The PDK used here is IHP SG13G2 with a modified .lib file: the timing, capacitance and power values were changed, while the .lef, .gds and wire RC files are unchanged. All results below are for the modified .lib, and differ from what the original PDK gives.

## config.mk

```make
export PLATFORM = ihp-sg13g2
export DESIGN_NAME = apb2_bldc_multi_ctrl
export DESIGN_NICKNAME = d
export VERILOG_FILES = /design/src/rtl/apb2_bldc_multi_ctrl.sv
export SDC_FILE = /design/constraint.sdc
export NUM_CORES = 1
export LEC_CHECK = 0
export BUFFER_PORTS_ARGS = -buffer_cell sg13g2_buf_2
export CELL_PAD_IN_SITES_DETAIL_PLACEMENT = 1
export CELL_PAD_IN_SITES_GLOBAL_PLACEMENT = 2
export CORE_ASPECT_RATIO = 0.7
export CORE_MARGIN = 20
export CORE_UTILIZATION = 26
export DETAILED_ROUTE_END_ITERATION = 8
export LIB_FILES = /design/modified/sg13g2_stdcell_typ_1p20V_25C.lib
export PLACE_DENSITY_LB_ADDON = 0.1
export SLEW_MARGIN = 20
export SYNTH_ARGS = -nofsm -noshare
export SYNTH_HDL_FRONTEND = slang
export SYNTH_SLANG_ARGS = --single-unit
```

## constraint.sdc

```tcl
create_clock -name pclk -period 3.31 [get_ports pclk]
set_input_delay 0.4965 -clock pclk [delete_from_list [all_inputs] [get_ports pclk]]
set_output_delay 0.4965 -clock pclk [all_outputs]
set_load 0.05 [all_outputs]
```

## src/rtl/apb2_bldc_multi_ctrl.sv

```systemverilog
// Multi-channel BLDC APB2 register block: duty ramping, sticky fault/ocw latches (W1C), strobes, slverr, irq.
// Each transfer takes setup + 2 access cycles (pready low in ACCESS only); drivers see ch_* registered, irq 1 cycle behind flags.
module apb2_bldc_multi_ctrl #(
    parameter int data_width = 32,
    parameter int addr_width = 8,
    parameter int channels   = 2,
    parameter int duty_width = 11
) (
    input  logic                           pclk,
    input  logic                           preset_n,
    input  logic                           psel,
    input  logic                           penable,
    input  logic                           pwrite,
    input  logic [addr_width-1:0]          paddr,
    input  logic [data_width-1:0]          pwdata,
    input  logic [3:0]                     pstrb,
    input  logic [2:0]                     pprot,
    output logic [data_width-1:0]          prdata,
    output logic                           pready,
    output logic                           pslverr,
    input  logic [3*channels-1:0]          hall_values,
    input  logic [3*channels-1:0]          sector,
    input  logic [2*channels-1:0]          detected_dir,
    input  logic [channels-1:0]            hall_error,
    input  logic [channels-1:0]            fault_n,
    input  logic [channels-1:0]            overcurrent_n,
    output logic [channels-1:0]            ch_enable,
    output logic [2*channels-1:0]          ch_dir,
    output logic [duty_width*channels-1:0] ch_duty,
    output logic                           irq
);
    typedef enum logic [1:0] {ST_IDLE, ST_ACCESS, ST_DONE} apb_state_t;
    localparam logic [1:0] DIR_NONE = 2'b00;
    localparam int         CSW      = addr_width - 5;

    apb_state_t state_q, state_d;

    logic [channels-1:0]   ctrl_en_q, ctrl_en_d, irq_en_q, irq_en_d;
    logic [channels-1:0]   fault_q, fault_d, ocw_q, ocw_d;
    logic [channels-1:0]   flt_s1_q, flt_s1_d, flt_s2_q, flt_s2_d;
    logic [channels-1:0]   ocw_s1_q, ocw_s1_d, ocw_s2_q, ocw_s2_d;
    logic [channels-1:0]   en_out_q, en_out_d;
    logic                  irq_q, irq_d;
    logic [1:0]            ctrl_dir_q [channels];
    logic [1:0]            ctrl_dir_d [channels];
    logic [1:0]            ch_dir_q   [channels];
    logic [1:0]            ch_dir_d   [channels];
    logic [duty_width-1:0] target_q   [channels];
    logic [duty_width-1:0] target_d   [channels];
    logic [duty_width-1:0] actual_q   [channels];
    logic [duty_width-1:0] actual_d   [channels];
    logic [15:0]           step_q     [channels];
    logic [15:0]           step_d     [channels];
    logic [15:0]           presc_q    [channels];
    logic [15:0]           presc_d    [channels];
    logic [15:0]           pcnt_q     [channels];
    logic [15:0]           pcnt_d     [channels];

    logic [CSW-1:0]        ch_sel;
    logic [4:0]            offs;
    logic                  ch_ok, acc_err, wr_commit;
    logic [channels-1:0]   ch_hit, eff_en, tick;
    logic [duty_width-1:0] eff_tgt [channels];
    logic [31:0]           bmask, rd_word, wr_merged, w1c;
    logic                  unused_pprot;

    assign unused_pprot = ^pprot;

    always_comb begin
        ch_sel    = paddr[addr_width-1:5];
        offs      = paddr[4:0];
        ch_ok     = int'(ch_sel) < channels;
        acc_err   = !ch_ok || (offs >= 5'h18) || (offs[1:0] != 2'b00)
                    || (pwrite && (offs == 5'h00 || offs == 5'h0C));
        bmask     = {{8{pstrb[3]}}, {8{pstrb[2]}}, {8{pstrb[1]}}, {8{pstrb[0]}}};
        wr_commit = (state_q == ST_DONE) && pwrite && !acc_err;
        for (int c = 0; c < channels; c++) begin
            ch_hit[c]  = ch_ok && (int'(ch_sel) == c);
            eff_en[c]  = ctrl_en_q[c] && !fault_q[c];
            // Target is held at 0 until the applied direction matches the request.
            eff_tgt[c] = (eff_en[c] && (ctrl_dir_q[c] == ch_dir_q[c])) ? target_q[c] : '0;
            tick[c]    = (pcnt_q[c] == presc_q[c]);
        end
    end

    always_comb begin
        rd_word = '0;
        for (int c = 0; c < channels; c++) begin
            if (ch_hit[c]) begin
                case (offs)
                    5'h00:   rd_word = {20'b0, (actual_q[c] != eff_tgt[c]), ocw_q[c], fault_q[c],
                                        hall_error[c], detected_dir[2*c +: 2], sector[3*c +: 3],
                                        hall_values[3*c +: 3]};
                    5'h04:   rd_word = {28'b0, irq_en_q[c], ctrl_dir_q[c], ctrl_en_q[c]};
                    5'h08:   rd_word = 32'(target_q[c]);
                    5'h0C:   rd_word = 32'(actual_q[c]);
                    5'h10:   rd_word = {presc_q[c], step_q[c]};
                    5'h14:   rd_word = {30'b0, ocw_q[c], fault_q[c]};
                    default: rd_word = '0;
                endcase
            end
        end
        wr_merged = (rd_word & ~bmask) | (pwdata & bmask);
        w1c       = pwdata & bmask;
        prdata    = (state_q == ST_DONE && !acc_err) ? rd_word : '0;
        pslverr   = (state_q == ST_DONE) && acc_err;
        pready    = (state_q != ST_ACCESS);
    end

    always_comb begin
        state_d = state_q;
        case (state_q)
            ST_IDLE:   if (psel && !penable) state_d = ST_ACCESS;
            ST_ACCESS: state_d = (psel && penable) ? ST_DONE : ST_IDLE;
            default:   state_d = ST_IDLE;
        endcase
    end

    always_comb begin
        flt_s1_d  = ~fault_n;
        flt_s2_d  = flt_s1_q;
        ocw_s1_d  = ~overcurrent_n;
        ocw_s2_d  = ocw_s1_q;
        ctrl_en_d = ctrl_en_q;
        irq_en_d  = irq_en_q;
        fault_d   = fault_q;
        ocw_d     = ocw_q;
        en_out_d  = eff_en;
        irq_d     = |(irq_en_q & (fault_q | ocw_q));
        for (int c = 0; c < channels; c++) begin
            ctrl_dir_d[c] = ctrl_dir_q[c];
            target_d[c]   = target_q[c];
            step_d[c]     = step_q[c];
            presc_d[c]    = presc_q[c];
            pcnt_d[c]     = tick[c] ? '0 : pcnt_q[c] + 16'd1;
            ch_dir_d[c]   = (actual_q[c] == '0) ? ctrl_dir_q[c] : ch_dir_q[c];
            if (wr_commit && ch_hit[c]) begin
                case (offs)
                    5'h04: begin
                        ctrl_en_d[c]  = wr_merged[0];
                        ctrl_dir_d[c] = wr_merged[2:1];
                        irq_en_d[c]   = wr_merged[3];
                    end
                    5'h08: target_d[c] = wr_merged[duty_width-1:0];
                    5'h10: begin
                        step_d[c]  = wr_merged[15:0];
                        presc_d[c] = wr_merged[31:16];
                        pcnt_d[c]  = '0;
                    end
                    5'h14: begin
                        fault_d[c] = fault_q[c] & ~w1c[0];
                        ocw_d[c]   = ocw_q[c] & ~w1c[1];
                    end
                    default: ;
                endcase
            end
            // A pending event overrides a same-cycle clear.
            if (flt_s2_q[c]) fault_d[c] = 1'b1;
            if (ocw_s2_q[c]) ocw_d[c]   = 1'b1;

            actual_d[c] = actual_q[c];
            if (!eff_en[c]) begin
                actual_d[c] = '0;
            end else if (step_q[c] == '0) begin
                actual_d[c] = eff_tgt[c];
            end else if (tick[c]) begin
                if (actual_q[c] < eff_tgt[c])
                    actual_d[c] = (16'(eff_tgt[c] - actual_q[c]) > step_q[c])
                                  ? actual_q[c] + duty_width'(step_q[c]) : eff_tgt[c];
                else if (actual_q[c] > eff_tgt[c])
                    actual_d[c] = (16'(actual_q[c] - eff_tgt[c]) > step_q[c])
                                  ? actual_q[c] - duty_width'(step_q[c]) : eff_tgt[c];
            end
        end
    end

    always_ff @(posedge pclk or negedge preset_n) begin
        if (!preset_n) begin
            state_q   <= ST_IDLE;
            ctrl_en_q <= '0;
            irq_en_q  <= '0;
            fault_q   <= '0;
            ocw_q     <= '0;
            flt_s1_q  <= '0;
            flt_s2_q  <= '0;
            ocw_s1_q  <= '0;
            ocw_s2_q  <= '0;
            en_out_q  <= '0;
            irq_q     <= 1'b0;
            for (int c = 0; c < channels; c++) begin
                ctrl_dir_q[c] <= DIR_NONE;
                ch_dir_q[c]   <= DIR_NONE;
                target_q[c]   <= '0;
                actual_q[c]   <= '0;
                step_q[c]     <= '0;
                presc_q[c]    <= '0;
                pcnt_q[c]     <= '0;
            end
        end else begin
            state_q   <= state_d;
            ctrl_en_q <= ctrl_en_d;
            irq_en_q  <= irq_en_d;
            fault_q   <= fault_d;
            ocw_q     <= ocw_d;
            flt_s1_q  <= flt_s1_d;
            flt_s2_q  <= flt_s2_d;
            ocw_s1_q  <= ocw_s1_d;
            ocw_s2_q  <= ocw_s2_d;
            en_out_q  <= en_out_d;
            irq_q     <= irq_d;
            for (int c = 0; c < channels; c++) begin
                ctrl_dir_q[c] <= ctrl_dir_d[c];
                ch_dir_q[c]   <= ch_dir_d[c];
                target_q[c]   <= target_d[c];
                actual_q[c]   <= actual_d[c];
                step_q[c]     <= step_d[c];
                presc_q[c]    <= presc_d[c];
                pcnt_q[c]     <= pcnt_d[c];
            end
        end
    end

    assign ch_enable = en_out_q;
    assign irq       = irq_q;

    always_comb begin
        for (int c = 0; c < channels; c++) begin
            ch_dir[2*c +: 2]                    = ch_dir_q[c];
            ch_duty[duty_width*c +: duty_width] = actual_q[c];
        end
    end
endmodule

```

## ihp-sg13g2_excerpts/config.mk

```make
# Excerpt of ihp-sg13g2/config.mk
# A value set with ?= is a default, which the design's own settings replace.
export DONT_USE_CELLS += \
sg13g2_lgcp_1 \
sg13g2_sighold \
sg13g2_slgcp_1 \
sg13g2_dfrbp_2
export CORE_MARGIN ?= 17.5
export PLACE_DENSITY ?= 0.65
export MIN_ROUTING_LAYER    ?= Metal2
export MAX_ROUTING_LAYER    ?= Metal5
```

## ihp-sg13g2_excerpts/tech.lef

```lef
# Excerpt of ihp-sg13g2/lef/sg13g2_tech.lef
LAYER Metal2
  TYPE ROUTING ;
  DIRECTION VERTICAL ;
  PITCH 0.48 ;
  WIDTH 0.20 ;
END Metal2
LAYER Metal3
  TYPE ROUTING ;
  DIRECTION HORIZONTAL ;
  PITCH 0.42 ;
  WIDTH 0.20 ;
END Metal3
LAYER Metal4
  TYPE ROUTING ;
  DIRECTION VERTICAL ;
  PITCH 0.48 ;
  WIDTH 0.20 ;
END Metal4
LAYER Metal5
  TYPE ROUTING ;
  DIRECTION HORIZONTAL ;
  PITCH 0.42 ;
  WIDTH 0.20 ;
END Metal5
# Excerpt of ihp-sg13g2/lef/sg13g2_stdcell.lef
SITE CoreSite
  CLASS CORE ;
  SIZE 0.48 BY 3.78 ;
END CoreSite
```

## ihp-sg13g2_excerpts/setRC.tcl

```tcl
# Excerpt of ihp-sg13g2/setRC.tcl
# Resistance in kohm and capacitance in pF, per um of wire. Final timing uses extracted values instead.
set_layer_rc -layer Metal2 -resistance 2.53519E-03 -capacitance 1.69121E-04
set_layer_rc -layer Metal3 -resistance 1.54329E-03 -capacitance 1.82832E-04
set_layer_rc -layer Metal4 -resistance 6.31424E-04 -capacitance 1.66454E-04
set_layer_rc -layer Metal5 -resistance 6.84051E-04 -capacitance 8.57431E-05
set_wire_rc -signal -resistance 2.07259E-03 -capacitance 1.73072E-04
set_wire_rc -clock -resistance 2.48603E-03 -capacitance 1.44812E-04
```

## ihp-sg13g2_excerpts/modified/cells.lib

```liberty
/* Modified .lib (not the original IHP SG13G2 values) */
/* An excerpt, not the whole library; the values are the modified ones that the flow read. It holds,
   for a selection of cell families, the type with the most instances after synthesis of run 1. It
   also covers part of the worst setup path after layout of run 1. Delay tables are given for some
   arcs of that path, cut to the rows and columns near its slews and loads. Where several tables fit
   an arc's edges, the slowest sets its delay; tables that set no delay on this path are left out.
   Further tables are examples, with their first few index points only. Other cells, attributes and
   tables are omitted. */
/* /design/modified/sg13g2_stdcell_typ_1p20V_25C.lib (modified) */
library (sg13g2_stdcell_typ_1p20V_25C) {
  delay_model : table_lookup;
  capacitive_load_unit (1,pf);
  leakage_power_unit : "1pW";
  time_unit : "1ns";
  voltage_unit : "1V";
  nom_voltage : 1.2;
  power_lut_template (POWER_7x7ds1) {
    variable_1 : input_transition_time;
    variable_2 : total_output_net_capacitance;
  }
  lu_table_template (TIMING_DELAY_7x7ds1) {
    variable_1 : input_net_transition;
    variable_2 : total_output_net_capacitance;
  }
  power_lut_template (passive_POWER_7x1ds1) {
    variable_1 : input_transition_time;
  }
  cell (sg13g2_a21oi_1) {
    area : 9.072;
    cell_leakage_power : 190.032;
    pin (Y) {
      direction : "output";
      function : "!((A1*A2)+B1)";
      max_capacitance : 0.3;
    }
    pin (A1) {
      direction : "input";
      capacitance : 0.00274267;
    }
    pin (A2) {
      direction : "input";
      capacitance : 0.00277504;
    }
    pin (B1) {
      direction : "input";
      capacitance : 0.00261924;
    }
  }
  cell (sg13g2_a22oi_1) {
    area : 10.8486;
    pin (Y) {
      direction : "output";
      function : "!((A1*A2)+(B1*B2))";
      max_capacitance : 0.3;
      timing () {
        related_pin : "B1";
        timing_sense : negative_unate;
        timing_type : combinational;
        when : "(A1 * !A2)";
        cell_rise (TIMING_DELAY_7x7ds1) {
          index_1 ("0.0186, 0.0966, 0.174");
          index_2 ("0.0234, 0.039, 0.0648");
          values ( \
            "0.132499, 0.19564, 0.299891", \
            "0.157659, 0.220995, 0.325388", \
            "0.181744, 0.245591, 0.349943" \
          );
        }
      }
    }
    pin (A1) {
      direction : "input";
      capacitance : 0.00282429;
    }
    pin (A2) {
      direction : "input";
      capacitance : 0.00281708;
    }
    pin (B1) {
      direction : "input";
      capacitance : 0.00276446;
    }
    pin (B2) {
      direction : "input";
      capacitance : 0.002744;
    }
  }
  cell (sg13g2_and2_1) {
    area : 9.072;
    cell_leakage_power : 308.246;
    pin (X) {
      direction : "output";
      function : "(A*B)";
      max_capacitance : 0.3;
      timing () {
        related_pin : "B";
        timing_sense : positive_unate;
        timing_type : combinational;
        cell_fall (TIMING_DELAY_7x7ds1) {
          index_1 ("0.0186, 0.0966");
          index_2 ("0.001, 0.0234");
          values ( \
            "0.0473125, 0.090833", \
            "0.0749717, 0.119363" \
          );
        }
      }
    }
    pin (A) {
      direction : "input";
      capacitance : 0.00239001;
    }
    pin (B) {
      direction : "input";
      capacitance : 0.00238395;
    }
  }
  cell (sg13g2_buf_1) {
    area : 7.2576;
    cell_leakage_power : 215.118;
    pin (X) {
      direction : "output";
      function : "A";
      max_capacitance : 0.3;
      timing () {
        related_pin : "A";
        timing_sense : positive_unate;
        timing_type : combinational;
        cell_fall (TIMING_DELAY_7x7ds1) {
          index_1 ("0.0966, 0.174, 0.3294, 0.6408");
          index_2 ("0.0234, 0.039");
          values ( \
            "0.174827, 0.217815", \
            "0.201061, 0.244182", \
            "0.239344, 0.282349", \
            "0.291845, 0.334892" \
          );
        }
      }
    }
    pin (A) {
      direction : "input";
      capacitance : 0.00224076;
    }
  }
  cell (sg13g2_dfrbpq_1) {
    area : 48.9888;
    cell_leakage_power : 898.508;
    pin (Q) {
      direction : "output";
      function : "IQ";
      max_capacitance : 0.3;
      timing () {
        related_pin : "CLK";
        timing_sense : non_unate;
        timing_type : rising_edge;
        cell_fall (TIMING_DELAY_7x7ds1) {
          index_1 ("0.0186, 0.0966");
          index_2 ("0.0234, 0.039, 0.0648, 0.108");
          values ( \
            "0.188206, 0.219358, 0.270773, 0.356808", \
            "0.222168, 0.253443, 0.304831, 0.39073" \
          );
        }
      }
    }
    pin (CLK) {
      direction : "input";
      capacitance : 0.00279738;
      internal_power () {
        rise_power (passive_POWER_7x1ds1) {
          index_1 ("0.0186, 0.0966");
          values ( \
            "0.0146922, 0.0141785" \
          );
        }
      }
    }
    pin (D) {
      direction : "input";
      capacitance : 0.00143382;
    }
    pin (RESET_B) {
      direction : "input";
      capacitance : 0.00513753;
    }
    ff (IQ,IQN) {
      clear : "RESET_B'";
      clocked_on : "CLK";
      next_state : "D";
    }
  }
  cell (sg13g2_inv_1) {
    area : 5.4432;
    cell_leakage_power : 78.124;
    pin (Y) {
      direction : "output";
      function : "!(A)";
      max_capacitance : 0.3;
      timing () {
        related_pin : "A";
        timing_sense : negative_unate;
        timing_type : combinational;
        cell_fall (TIMING_DELAY_7x7ds1) {
          index_1 ("0.0966, 0.174, 0.3294");
          index_2 ("0.001, 0.0234");
          values ( \
            "0.0432558, 0.128457", \
            "0.0549434, 0.165566", \
            "0.0697252, 0.221096" \
          );
        }
      }
    }
    pin (A) {
      direction : "input";
      capacitance : 0.00309685;
    }
  }
  cell (sg13g2_mux2_1) {
    area : 18.144;
    cell_leakage_power : 278.363;
    pin (X) {
      direction : "output";
      function : "(!S*A0)+(S*A1)";
      max_capacitance : 0.3;
      timing () {
        related_pin : "A0";
        timing_sense : positive_unate;
        timing_type : combinational;
        cell_rise (TIMING_DELAY_7x7ds1) {
          index_1 ("0.0186, 0.0966, 0.174");
          index_2 ("0.001, 0.0234, 0.039");
          values ( \
            "0.0855388, 0.162, 0.210062", \
            "0.12399, 0.200812, 0.248977", \
            "0.150155, 0.227944, 0.276265" \
          );
        }
      }
      internal_power () {
        related_pin : "S";
        rise_power (POWER_7x7ds1) {
          index_1 ("0.0186, 0.0966");
          index_2 ("0.001, 0.0234");
          values ( \
            "0.00934907, 0.00974109", \
            "0.00925499, 0.00962713" \
          );
        }
      }
    }
    pin (A0) {
      direction : "input";
      capacitance : 0.00316983;
    }
    pin (A1) {
      direction : "input";
      capacitance : 0.00328846;
    }
    pin (S) {
      direction : "input";
      capacitance : 0.00575735;
    }
  }
  cell (sg13g2_nand2_1) {
    area : 7.2576;
    cell_leakage_power : 97.4947;
    pin (Y) {
      direction : "output";
      function : "!(A*B)";
      max_capacitance : 0.3;
    }
    pin (A) {
      direction : "input";
      capacitance : 0.00366513;
    }
    pin (B) {
      direction : "input";
      capacitance : 0.00378221;
    }
  }
  cell (sg13g2_nand3_1) {
    area : 9.072;
    pin (Y) {
      direction : "output";
      function : "!(A*B*C)";
      max_capacitance : 0.3;
      timing () {
        related_pin : "A";
        timing_sense : negative_unate;
        timing_type : combinational;
        cell_fall (TIMING_DELAY_7x7ds1) {
          index_1 ("0.0186, 0.0966");
          index_2 ("0.0234, 0.039, 0.0648");
          values ( \
            "0.12617, 0.191314, 0.298839", \
            "0.151957, 0.217472, 0.325253" \
          );
        }
      }
    }
    pin (A) {
      direction : "input";
      capacitance : 0.00365731;
    }
    pin (B) {
      direction : "input";
      capacitance : 0.00382205;
    }
    pin (C) {
      direction : "input";
      capacitance : 0.00378355;
    }
  }
  cell (sg13g2_nor2_1) {
    area : 7.2576;
    cell_leakage_power : 111.947;
    pin (Y) {
      direction : "output";
      function : "!(A+B)";
      max_capacitance : 0.3;
    }
    pin (A) {
      direction : "input";
      capacitance : 0.00349678;
    }
    pin (B) {
      direction : "input";
      capacitance : 0.00335692;
    }
  }
  cell (sg13g2_nor4_2) {
    area : 21.7728;
    pin (Y) {
      direction : "output";
      function : "!(A+B+C+D)";
      max_capacitance : 0.6;
      timing () {
        related_pin : "A";
        timing_sense : negative_unate;
        timing_type : combinational;
        cell_rise (TIMING_DELAY_7x7ds1) {
          index_1 ("0.0966, 0.174");
          index_2 ("0.001, 0.0468, 0.078");
          values ( \
            "0.112061, 0.337938, 0.489673", \
            "0.125717, 0.353956, 0.505863" \
          );
        }
      }
    }
    pin (A) {
      direction : "input";
      capacitance : 0.00662271;
    }
    pin (B) {
      direction : "input";
      capacitance : 0.00657473;
    }
    pin (C) {
      direction : "input";
      capacitance : 0.00652287;
    }
    pin (D) {
      direction : "input";
      capacitance : 0.00636407;
    }
  }
  cell (sg13g2_o21ai_1) {
    area : 9.072;
    cell_leakage_power : 288.739;
    pin (Y) {
      direction : "output";
      function : "!((A1+A2)*B1)";
      max_capacitance : 0.3;
      timing () {
        related_pin : "A2";
        timing_sense : negative_unate;
        timing_type : combinational;
        cell_fall (TIMING_DELAY_7x7ds1) {
          index_1 ("0.0186, 0.0966, 0.174, 0.3294");
          index_2 ("0.001, 0.0234");
          values ( \
            "0.0322444, 0.109612", \
            "0.0513038, 0.138368", \
            "0.0617225, 0.162075", \
            "0.0740475, 0.200251" \
          );
        }
      }
    }
    pin (A1) {
      direction : "input";
      capacitance : 0.00330412;
    }
    pin (A2) {
      direction : "input";
      capacitance : 0.00327379;
    }
    pin (B1) {
      direction : "input";
      capacitance : 0.00314544;
    }
  }
  cell (sg13g2_or2_1) {
    area : 9.072;
    cell_leakage_power : 140.172;
    pin (X) {
      direction : "output";
      function : "(A+B)";
      max_capacitance : 0.3;
      timing () {
        related_pin : "A";
        timing_sense : positive_unate;
        timing_type : combinational;
        cell_rise (TIMING_DELAY_7x7ds1) {
          index_1 ("0.0186, 0.0966");
          index_2 ("0.001, 0.0234");
          values ( \
            "0.05073, 0.110107", \
            "0.0841774, 0.144025" \
          );
        }
      }
    }
    pin (A) {
      direction : "input";
      capacitance : 0.00316;
    }
    pin (B) {
      direction : "input";
      capacitance : 0.00294031;
    }
  }
  cell (sg13g2_xnor2_1) {
    area : 14.5152;
    cell_leakage_power : 270.726;
    pin (Y) {
      direction : "output";
      function : "!(A^B)";
      max_capacitance : 0.3;
      timing () {
        related_pin : "A";
        timing_sense : non_unate;
        timing_type : combinational;
        cell_rise (TIMING_DELAY_7x7ds1) {
          index_1 ("0.0186, 0.0966");
          index_2 ("0.001, 0.0234");
          values ( \
            "0.0375333, 0.128626", \
            "0.0565371, 0.150822" \
          );
        }
      }
      internal_power () {
        related_pin : "B";
        rise_power (POWER_7x7ds1) {
          index_1 ("0.0186, 0.0966");
          index_2 ("0.001, 0.0234");
          values ( \
            "0.00739783, 0.00736709", \
            "0.00708425, 0.00723086" \
          );
        }
      }
    }
    pin (A) {
      direction : "input";
      capacitance : 0.00674615;
    }
    pin (B) {
      direction : "input";
      capacitance : 0.00610597;
    }
  }
}
```

The following results are with the modified .lib, not the original.
# --- The excerpt's cells in the synthesized netlist of run 1 ---
synth_cell_usage:
  columns: ["lib_cell", "count", "area_um2"]
  rows:
  - ["nor2_1", 224, 1625.7]
  - ["buf_1", 180, 1306.4]
  - ["o21ai_1", 178, 1614.8]
  - ["nand2_1", 171, 1241.0]
  - ["dfrbpq_1", 169, 8279.1]
  - ["mux2_1", 152, 2757.9]
  - ["a21oi_1", 120, 1088.6]
  - ["xnor2_1", 119, 1727.3]
  - ["a22oi_1", 114, 1236.7]
  - ["inv_1", 85, 462.7]
  - ["and2_1", 69, 626.0]
  - ["nand3_1", 56, 508.0]
  - ["or2_1", 23, 208.7]
  - ["types not in the excerpt (25)", 557, 6691.5]
  - ["all cells", 2217, 29374.5]

# --- Cell delays on the worst setup path of the routed design of run 1 ---
# With extracted wires. A load is pins plus wire; the timer also models wire resistance, so a delay can differ from the table's value at that load.
layout_path_start:
  path_type: "reg2out"
  launch_clock_arrival_ns: 0.3650
layout_arcs:
  columns: ["lib_cell", "pins", "edge_in_out", "input_wire_delay_ns", "input_transition_ns", "load_cap_pF", "arc_delay_ns"]
  rows:
  - ["dfrbpq_1", "CLK -> Q", "rise -> fall", 0.0000, 0.0277, 0.0420, 0.2287]
  - ["nand2b_1", "A_N -> Y", "fall -> fall", 0.0009, 0.1203, 0.0315, 0.1614]
  - ["inv_8", "A -> Y", "fall -> rise", 0.0006, 0.1322, 0.0295, 0.0540]
  - ["nand3_1", "A -> Y", "rise -> fall", 0.0004, 0.0434, 0.0417, 0.2100]
  - ["buf_1", "A -> X", "fall -> fall", 0.0016, 0.2501, 0.0382, 0.2600]
  - ["buf_1", "A -> X", "fall -> fall", 0.0010, 0.1537, 0.0312, 0.2154]
  - ["a21o_1", "B1 -> X", "fall -> fall", 0.0006, 0.1270, 0.0115, 0.1138]
  - ["a22oi_1", "B1 -> Y", "fall -> rise", 0.0002, 0.0369, 0.0430, 0.2171]
  - ["inv_1", "A -> Y", "rise -> fall", 0.0015, 0.2677, 0.0123, 0.1322]
  - ["nor4_2", "A -> Y", "fall -> rise", 0.0002, 0.0991, 0.0176, 0.1941]
  - ["o21ai_1", "A2 -> Y", "rise -> fall", 0.0005, 0.1668, 0.0039, 0.0734]
  - ["a22oi_1", "A2 -> Y", "fall -> rise", 0.0000, 0.0517, 0.0041, 0.0648]
  - ["nor2b_1", "A -> Y", "rise -> fall", 0.0000, 0.0590, 0.0114, 0.0515]
  - ["and2_1", "B -> X", "fall -> fall", 0.0002, 0.0421, 0.0046, 0.0627]
  - ["buf_2", "A -> X", "fall -> fall", 0.0000, 0.0215, 0.0525, 0.1598]
layout_path_end:
  arrival_time_ns: 2.5726
  required_ns: 2.8135
  setup_slack_ns: 0.2409

The following results are with the modified .lib, not the original.
==> results of run 1 <==
[registers in the layout (all words and copies together), names as in the netlist, 4 cells and up]
register / cells
ch_dir: 4
target_q: 22
ctrl_dir_q: 4
ch_duty: 22
step_q: 32
pcnt_q: 32
presc_q: 32
[layer usage]
layer / routed length [um] / vias to the layer above
Metal5: 37 / -
Metal4: 926 / 2
Metal3: 56200 / 163
Metal2: 46700 / 7850
Metal1: - / 8139
[where the power goes]
group	total, mW	switching (mW)	internal [mW]
combinational	0.194	0.114	0.0797
clock	4.41	0.874	3.52
sequential	3.67	0.00312	3.66
total	8.27	0.991	7.27
[worst paths after layout]
path                       slack (ns)                   start                 endpoint  depth (start not counted)
max                              0.24  fault_q[0]$_DFFE_PN0P_               prdata[11]                         14
min                              0.17   flt_s1_q[1]$_DFF_PN0_    flt_s2_q[1]$_DFF_PN0_                          0
max reg2reg                      0.26  fault_q[1]$_DFFE_PN0P_  ch_duty[11]$_DFFE_PN0P_                         18
min reg2reg                      0.17   flt_s1_q[1]$_DFF_PN0_    flt_s2_q[1]$_DFF_PN0_                          0
max in group asynchronous        1.94                preset_n   ch_enable[0]$_DFF_PN0_                          4
min in group asynchronous        0.57                preset_n    ch_dir[2]$_DFFE_PN0P_                          2
[kinds of logic (layout without fill, tap and decap cells)]
| kind of cell | Yosys count | in the layout |
|---|---|---|
| AND/OR/NAND/NOR | 829 | 829 |
| AO/OA/AOI/OAI | 530 | 530 |
| buffers and inverters | 362 | 531 |
| XOR/XNOR | 175 | 175 |
| flip-flops | 169 | 169 |
| multiplexers | 152 | 152 |
[layout by cell type, fill, tap and decap left out, drive strengths merged, types with 8 or more instances in the layout]
cell type    n
nand2b      59
or4          8
and3        19
nand3b      15
nand3       56
or2         23
dfrbpq     169
nor4        30
o21ai      178
or3         12
nor2b       37
a22oi      114
inv         97
nand4       49
a221oi      72
xnor2      119
a21o        43
and2        69
xor2        56
buf        434
mux2       152
a21oi      123
nor2       228
nor3        46
nand2      171
[area by class of cell]
cell class              count  area share
repair buffers            385      0.0985
clock buffers              49      0.0687
flip-flops and latches    169       0.256
clock inverters             9     0.00151
multi-input cells        1686       0.560
inverters                  88      0.0154
[repair_timing]
item / in CTS / in global routing
resized for setup: 0 / 4
setup buffers: 2 / 0
pin swaps: 1 / 0
endpoints found under the setup margin: 1 / 1
[stage by stage]
step	utilization	area (sq um)	hold WS, ns
floorplan	-	29400	0.165
global placement	0.271	30000	0.167
detailed placement	0.271	30000	0.167
CTS	0.292	32300	0.158
global route	0.292	32300	0.165
finish	0.292	32300	0.172
[cells in the mapped netlist (56+ instances only)]
| library cell | number |
|---|---|
| a221oi_1 | 72 |
| inv_1 | 85 |
| xor2_1 | 56 |
| nand3_1 | 56 |
| o21ai_1 | 178 |
| dfrbpq_1 | 169 |
| and2_1 | 69 |
| nand2b_1 | 58 |
| xnor2_1 | 119 |
| nor2_1 | 224 |
| buf_2 | 57 |
| a21oi_1 | 120 |
| mux2_1 | 152 |
| buf_1 | 180 |
| nand2_1 | 171 |
| a22oi_1 | 114 |
==> impl_results.md, run 1 <==
* Nets@finish at 2453
* XOR/XNOR Fraction of Synth Area at 0.0865
* Well tap count at 0
* Synth Register Bits at 169
* Worst-path cell chain: nand2b_1 -> inv_8 -> nand3_1 -> buf_1 -> buf_1 -> a21o_1 -> a22oi_1 -> inv_1 -> nor4_2 -> o21ai_1 -> a22oi_1 -> nor2b_1 -> and2_1 -> buf_2
* Multiplexer share of the synthesized area at 0.0939
* Total wire length at 104000 um
* Cell variety after synth at 38
* WL per Instance at 43.5 um
* Sum of negative setup slack at 0 ns
* Vias in the first global route at 18016
* Top Usage Layer GRT: Metal2
* Largest net degree at the start of global routing at 17
* Area Growth Syn to Fin at 10.1%
* # setup viols final at 0
* IO Pins at 137
* Most common flop cell mapped by yosys: dfrbpq_1
* Total CTS buffers at 49
* Final worst slack at 0.241 ns
* Initial core utilization at 0.265
* Initial antenna violation count at 0
* Via Count at 16154
* Fillers at 8249
* Fin Clk Skew at 0.0180 ns
* Longest Clk Path Bufs at 3
* Hold Vio Cnt, Final at 0
* Largest area contributor in the netlist: dfrbpq_1
* CP arrival at 2.57 ns
* Net Count, Synth at 2291
* Post-synthesis cell count at 2217
* DRC viols at 0
* Yosys top cell area share at 0.282
* Diodes inserted at 0
* Syn_area_per_cell at 13.3 sq um
* Peak VDD IR at 12.5 mV
* Metal3 usage at 0.186
* Seq/Total Area, Yosys at 0.282
* Total power at 8.27 mW
* Tcrit/Tclk final at 0.927
* Grt Metal2 use at 0.187
* Post-layout min period at 3.07 ns
* Leak at 11400 nW
* RSZ-0062 raised after global routing: no
* CTS tree: built
* Drt pass-1 iters at 4
* Largest family of logic cells by synthesized area: simple AND/OR/NAND/NOR gates
* Die width at 442 um
* Startpoint types: register
* FMAX at 326 MHz
* Starting DRT DRC Count at 682
* Gp weighted congestion at 0.528
* Slew at the pin with the worst max-slew slack at 0.771 ns
* Total GRT Usage at 0.0935
* Synth Cell Area at 29400 sq um
* Final std cells w/o fill at 2386
* Worst path max stage delay at 0.26 ns
* Max-fanout violation count at 1
* HP Class: reg -> reg
* Vias/cell at 6.77
* Clk slew on worst S/H paths at 0.03 ns
* Bufs and invs on worst path at 5
* Max Cap Viol at 0
* First-pass GRT wire length at 148000 um
* DP Wirelength at 88300 um
* Metal4 usage at 0.000178
* Clk Latency, worst-skew pair at 0.38 ns
* Yosys warns at 1
* Status: finished, violations left
* Endpoint class of the critical path: primary output
* Placed insts at 2326
* Area of the multi-input gates at 18100 sq um
* DIE AREA at 142000 sq um
* Complex-gate fraction of the synthesized area at 0.190
* Pwr Density at 256 nW/um^2
* Delay-heaviest family, CP: buffers and inverters
* Pre-CTS setup slack at 0.326 ns
* Fin. max-slew vios at 0
* Clock root buffer master: buf_16
* Area contributors post-synth: dfrbpq_1 (28%), mux2_1 (9.4%), xnor2_1 (5.9%)
* Share of layout cells above drive strength 1 at 0.0947
* Reg area at 8280 sq um
* CP Max Fanout at 7
* CTS sink cnt at 169
* Post-route ant nets at 0
* Failing checks: max-fanout violations
* WP data required at 2.81 ns
* Die Y-Extent at 321 um
* Row Count at 73
* Total congestion overflow at 0
* Core area at 111000 sq um
* Port bufs at 133
* CTS Hold Bufs at 0
* Kind of critical path: reg -> out
* Simple-gate share of the synthesized area at 0.246
* Max-slew headroom at 0.693
* Slowest CP cell: buf_1
* H-Tree Depth at 5
Note: power is estimated with default switching activity, not from simulation.
==> run 2, diff against run 1 <==
Settings changed: CORE_UTILIZATION 26 to 40.
The following results are with the modified .lib, not the original.
==> impl_results.md, run 2 (synthesis gave the netlist of run 1 again) <==
* Register-to-Register Path Depth at 14 (-4)
* Total GRT Usage at 0.125 (+0.0316)
* Largest net degree at the start of global routing at 17 (unchanged)
* Fillers at 5210 (-37%)
* Hold Vio Cnt, Final at 0 (unchanged)
* Slew at the pin with the worst max-slew slack at 0.676 ns (-0.0947 ns)
* Core area at 72200 sq um (-35%)
* Nets@finish at 2436 (-0.69%)
* Row Count at 59 (-19%)
* Commonest non-fill, non-tap cell in the layout: nor2_1
* Metal2 wire length at 40100 um (-14%)
* H-Tree Depth at 5 (unchanged)
* Gp weighted congestion at 0.549 (+3.9%)
* Starting DRT DRC Count at 695 (+1.9%)
* Post-route ant nets at 0 (unchanged)
* Area Growth Syn to Fin at 9.37%
* WP data required at 3.55 ns (+0.74 ns)
* FMAX at 324 MHz (-0.58%)
* Drt pass-1 iters at 4 (unchanged)
* Reg area at 8280 sq um (unchanged)
* Endpoint class of the critical path: register
* R2R Setup Slk at 0.22 ns (-0.04 ns)
* Max-slew headroom at 0.730 (+0.0378)
* Failing checks: max-fanout violations
* Fin Clk Skew at 0.0186 ns (+0.000605 ns)
* Clk slew on worst S/H paths at 0.03 ns (about the same)
* First-pass GRT wire length at 138000 um (-6.5%)
* DRC viols at 0 (unchanged)
* Share of layout cells above drive strength 1 at 0.0899 (-0.00481)
* HP Class: reg -> reg
* Bufs and invs on worst path at 1 (-4)
* CP arrival at 3.33 ns (+0.76 ns)
* Initial core utilization at 0.407 (+0.142)
* Largest regs: pcnt_q x32, presc_q x32, step_q x32
* Die width at 364 um (-18%)
* Origin of the critical flop-to-flop path: ch_dir[1]$_DFFE_PN0P_
* Worst R2R End: ch_duty[1]$_DFFE_PN0P_
* Startpoint types: register
* Sum of negative setup slack at 0 ns (unchanged)
* Total power at 8.27 mW (about the same)
* Initial antenna violation count at 0 (unchanged)
* Via Count at 16430 (+1.7%)
* Slowest CP cell: a221oi_1
* Most frequent CP cell: a221oi_1
* Metal4 wire len at 2280 um (+150%)
* Worst-path cell chain: xnor2_1 -> buf_1 -> and3_1 -> o21ai_1 -> a221oi_1 -> mux2_1 -> a221oi_1 -> nand4_1 -> or4_1 -> and3_1 -> a221oi_1 -> nor2_1 -> mux2_1 -> o21ai_1
* CTS Hold Bufs at 0 (unchanged)
* Area of the multi-input gates at 18100 sq um (unchanged)
* Vias in the first global route at 17833 (-1.0%)
* Total congestion overflow at 0 (unchanged)
* Status: finished, violations left
* Clk Latency, worst-skew pair at 0.38 ns (about the same)
* Most frequent cells in the layout: nor2_1 (224), buf_1 (219), o21ai_1 (178)
* CTS sink cnt at 169 (unchanged)
* Vias/cell at 6.94 (+2.4%)
* Delay-heaviest family, CP: compound AO/OA/AOI/OAI gates
* Worst path max stage delay at 0.32 ns (+0.06 ns)
* CTS tree: built
* Pwr Density at 257 nW/um^2 (+0.64%)
* Leak at 5580 nW (-51%)
* WL Metal3 at 51800 um (-7.8%)
* Max Cap Viol at 0 (unchanged)
* Peak VDD IR at 6.82 mV (-45%)
* Well tap count at 0 (unchanged)
* Longest Clk Path Bufs at 3 (unchanged)
* # setup viols final at 0 (unchanged)
* Die Y-Extent at 267 um (-17%)
* Final Cell Area at 32100 sq um (-0.65%)
* Max-fanout violation count at 1 (unchanged)
* Total CTS buffers at 49 (unchanged)
* Placed cell area at 29800 sq um (-0.59%)
* Post-CTS setup buffers at 0 (-2)
* Fin. max-slew vios at 0 (unchanged)
* Post-layout min period at 3.09 ns (+0.0181 ns)
* Total wire length at 94800 um (-8.7%)
* Hold Path Sink: ocw_s2_q[1]$_DFF_PN0_
* Worst hold margin at 0.167 ns (-0.00513 ns)
* Kind of critical path: reg -> reg
* Port bufs at 133 (unchanged)
* HP Start: ocw_s1_q[1]$_DFF_PN0_
* DIE AREA at 97100 sq um (-32%)
* DP Wirelength at 79000 um (-11%)
* Crit path launch: ch_dir[1]$_DFFE_PN0P_
* Diodes inserted at 0 (unchanged)
* CP Max Fanout at 8 (+1)
* Tcrit/Tclk final at 0.933 (+0.00546)
* WL per Instance at 40.0 um (-8.1%)
* Clock root buffer master: buf_16
* Hold path cells at 0 (unchanged)
* Final design utilization at 0.445 (+0.153)
* RSZ-0062 raised after global routing: no
* IO Pins at 137 (unchanged)
==> run 2: cell type report <==
class | instances | area share
Clock buffer | 49 | 0.0692
Clock inverter | 9 | 0.00152
Inverter | 88 | 0.0155
Multi-Input combinational cell | 1686 | 0.563
Sequential cell | 169 | 0.258
Timing Repair Buffer | 368 | 0.0926
==> run 2: metrics by stage <==
stage          instances  setup slack [ns]
2_1_floorplan       2217             0.924
3_3_place_gp        2311             0.397
3_5_place_dp        2311             0.347
4_1_cts             2369             0.109
5_1_grt             2369            0.0217
6_report            2369             0.223
==> run 2: metal layers <==
layer,track usage,part of all wire
Metal2,0.242,0.42
Metal3,0.250,0.55
Metal4,0.00303,0.024
Metal5,0.00294,0.0068
==> run 2: worst max path at each step <==
stage / to / cells after the start
after floorplan: ch_duty[11]$_DFFE_PN0P_ / 21
after global placement: ch_duty[11]$_DFFE_PN0P_ / 17
after detailed placement: ch_duty[1]$_DFFE_PN0P_ / 14
after CTS: prdata[11] / 13
after global routing: prdata[11] / 13
final: ch_duty[1]$_DFFE_PN0P_ / 14
==> run 2: where the power goes <==
group          switching, mW  total, mW  internal (mW)
logic                  0.110      0.189         0.0785
registers            0.00283       3.67           3.66
clock network          0.884       4.41           3.52
total                  0.997       8.27           7.27
==> run 2: what timing repair did <==
| action | 4_1_cts | 5_1_grt |
|---|---|---|
| hold endpoints to repair | 0 | 0 |
| resized for setup | 0 | 1 |
| endpoints found under the setup margin | 0 | 1 |
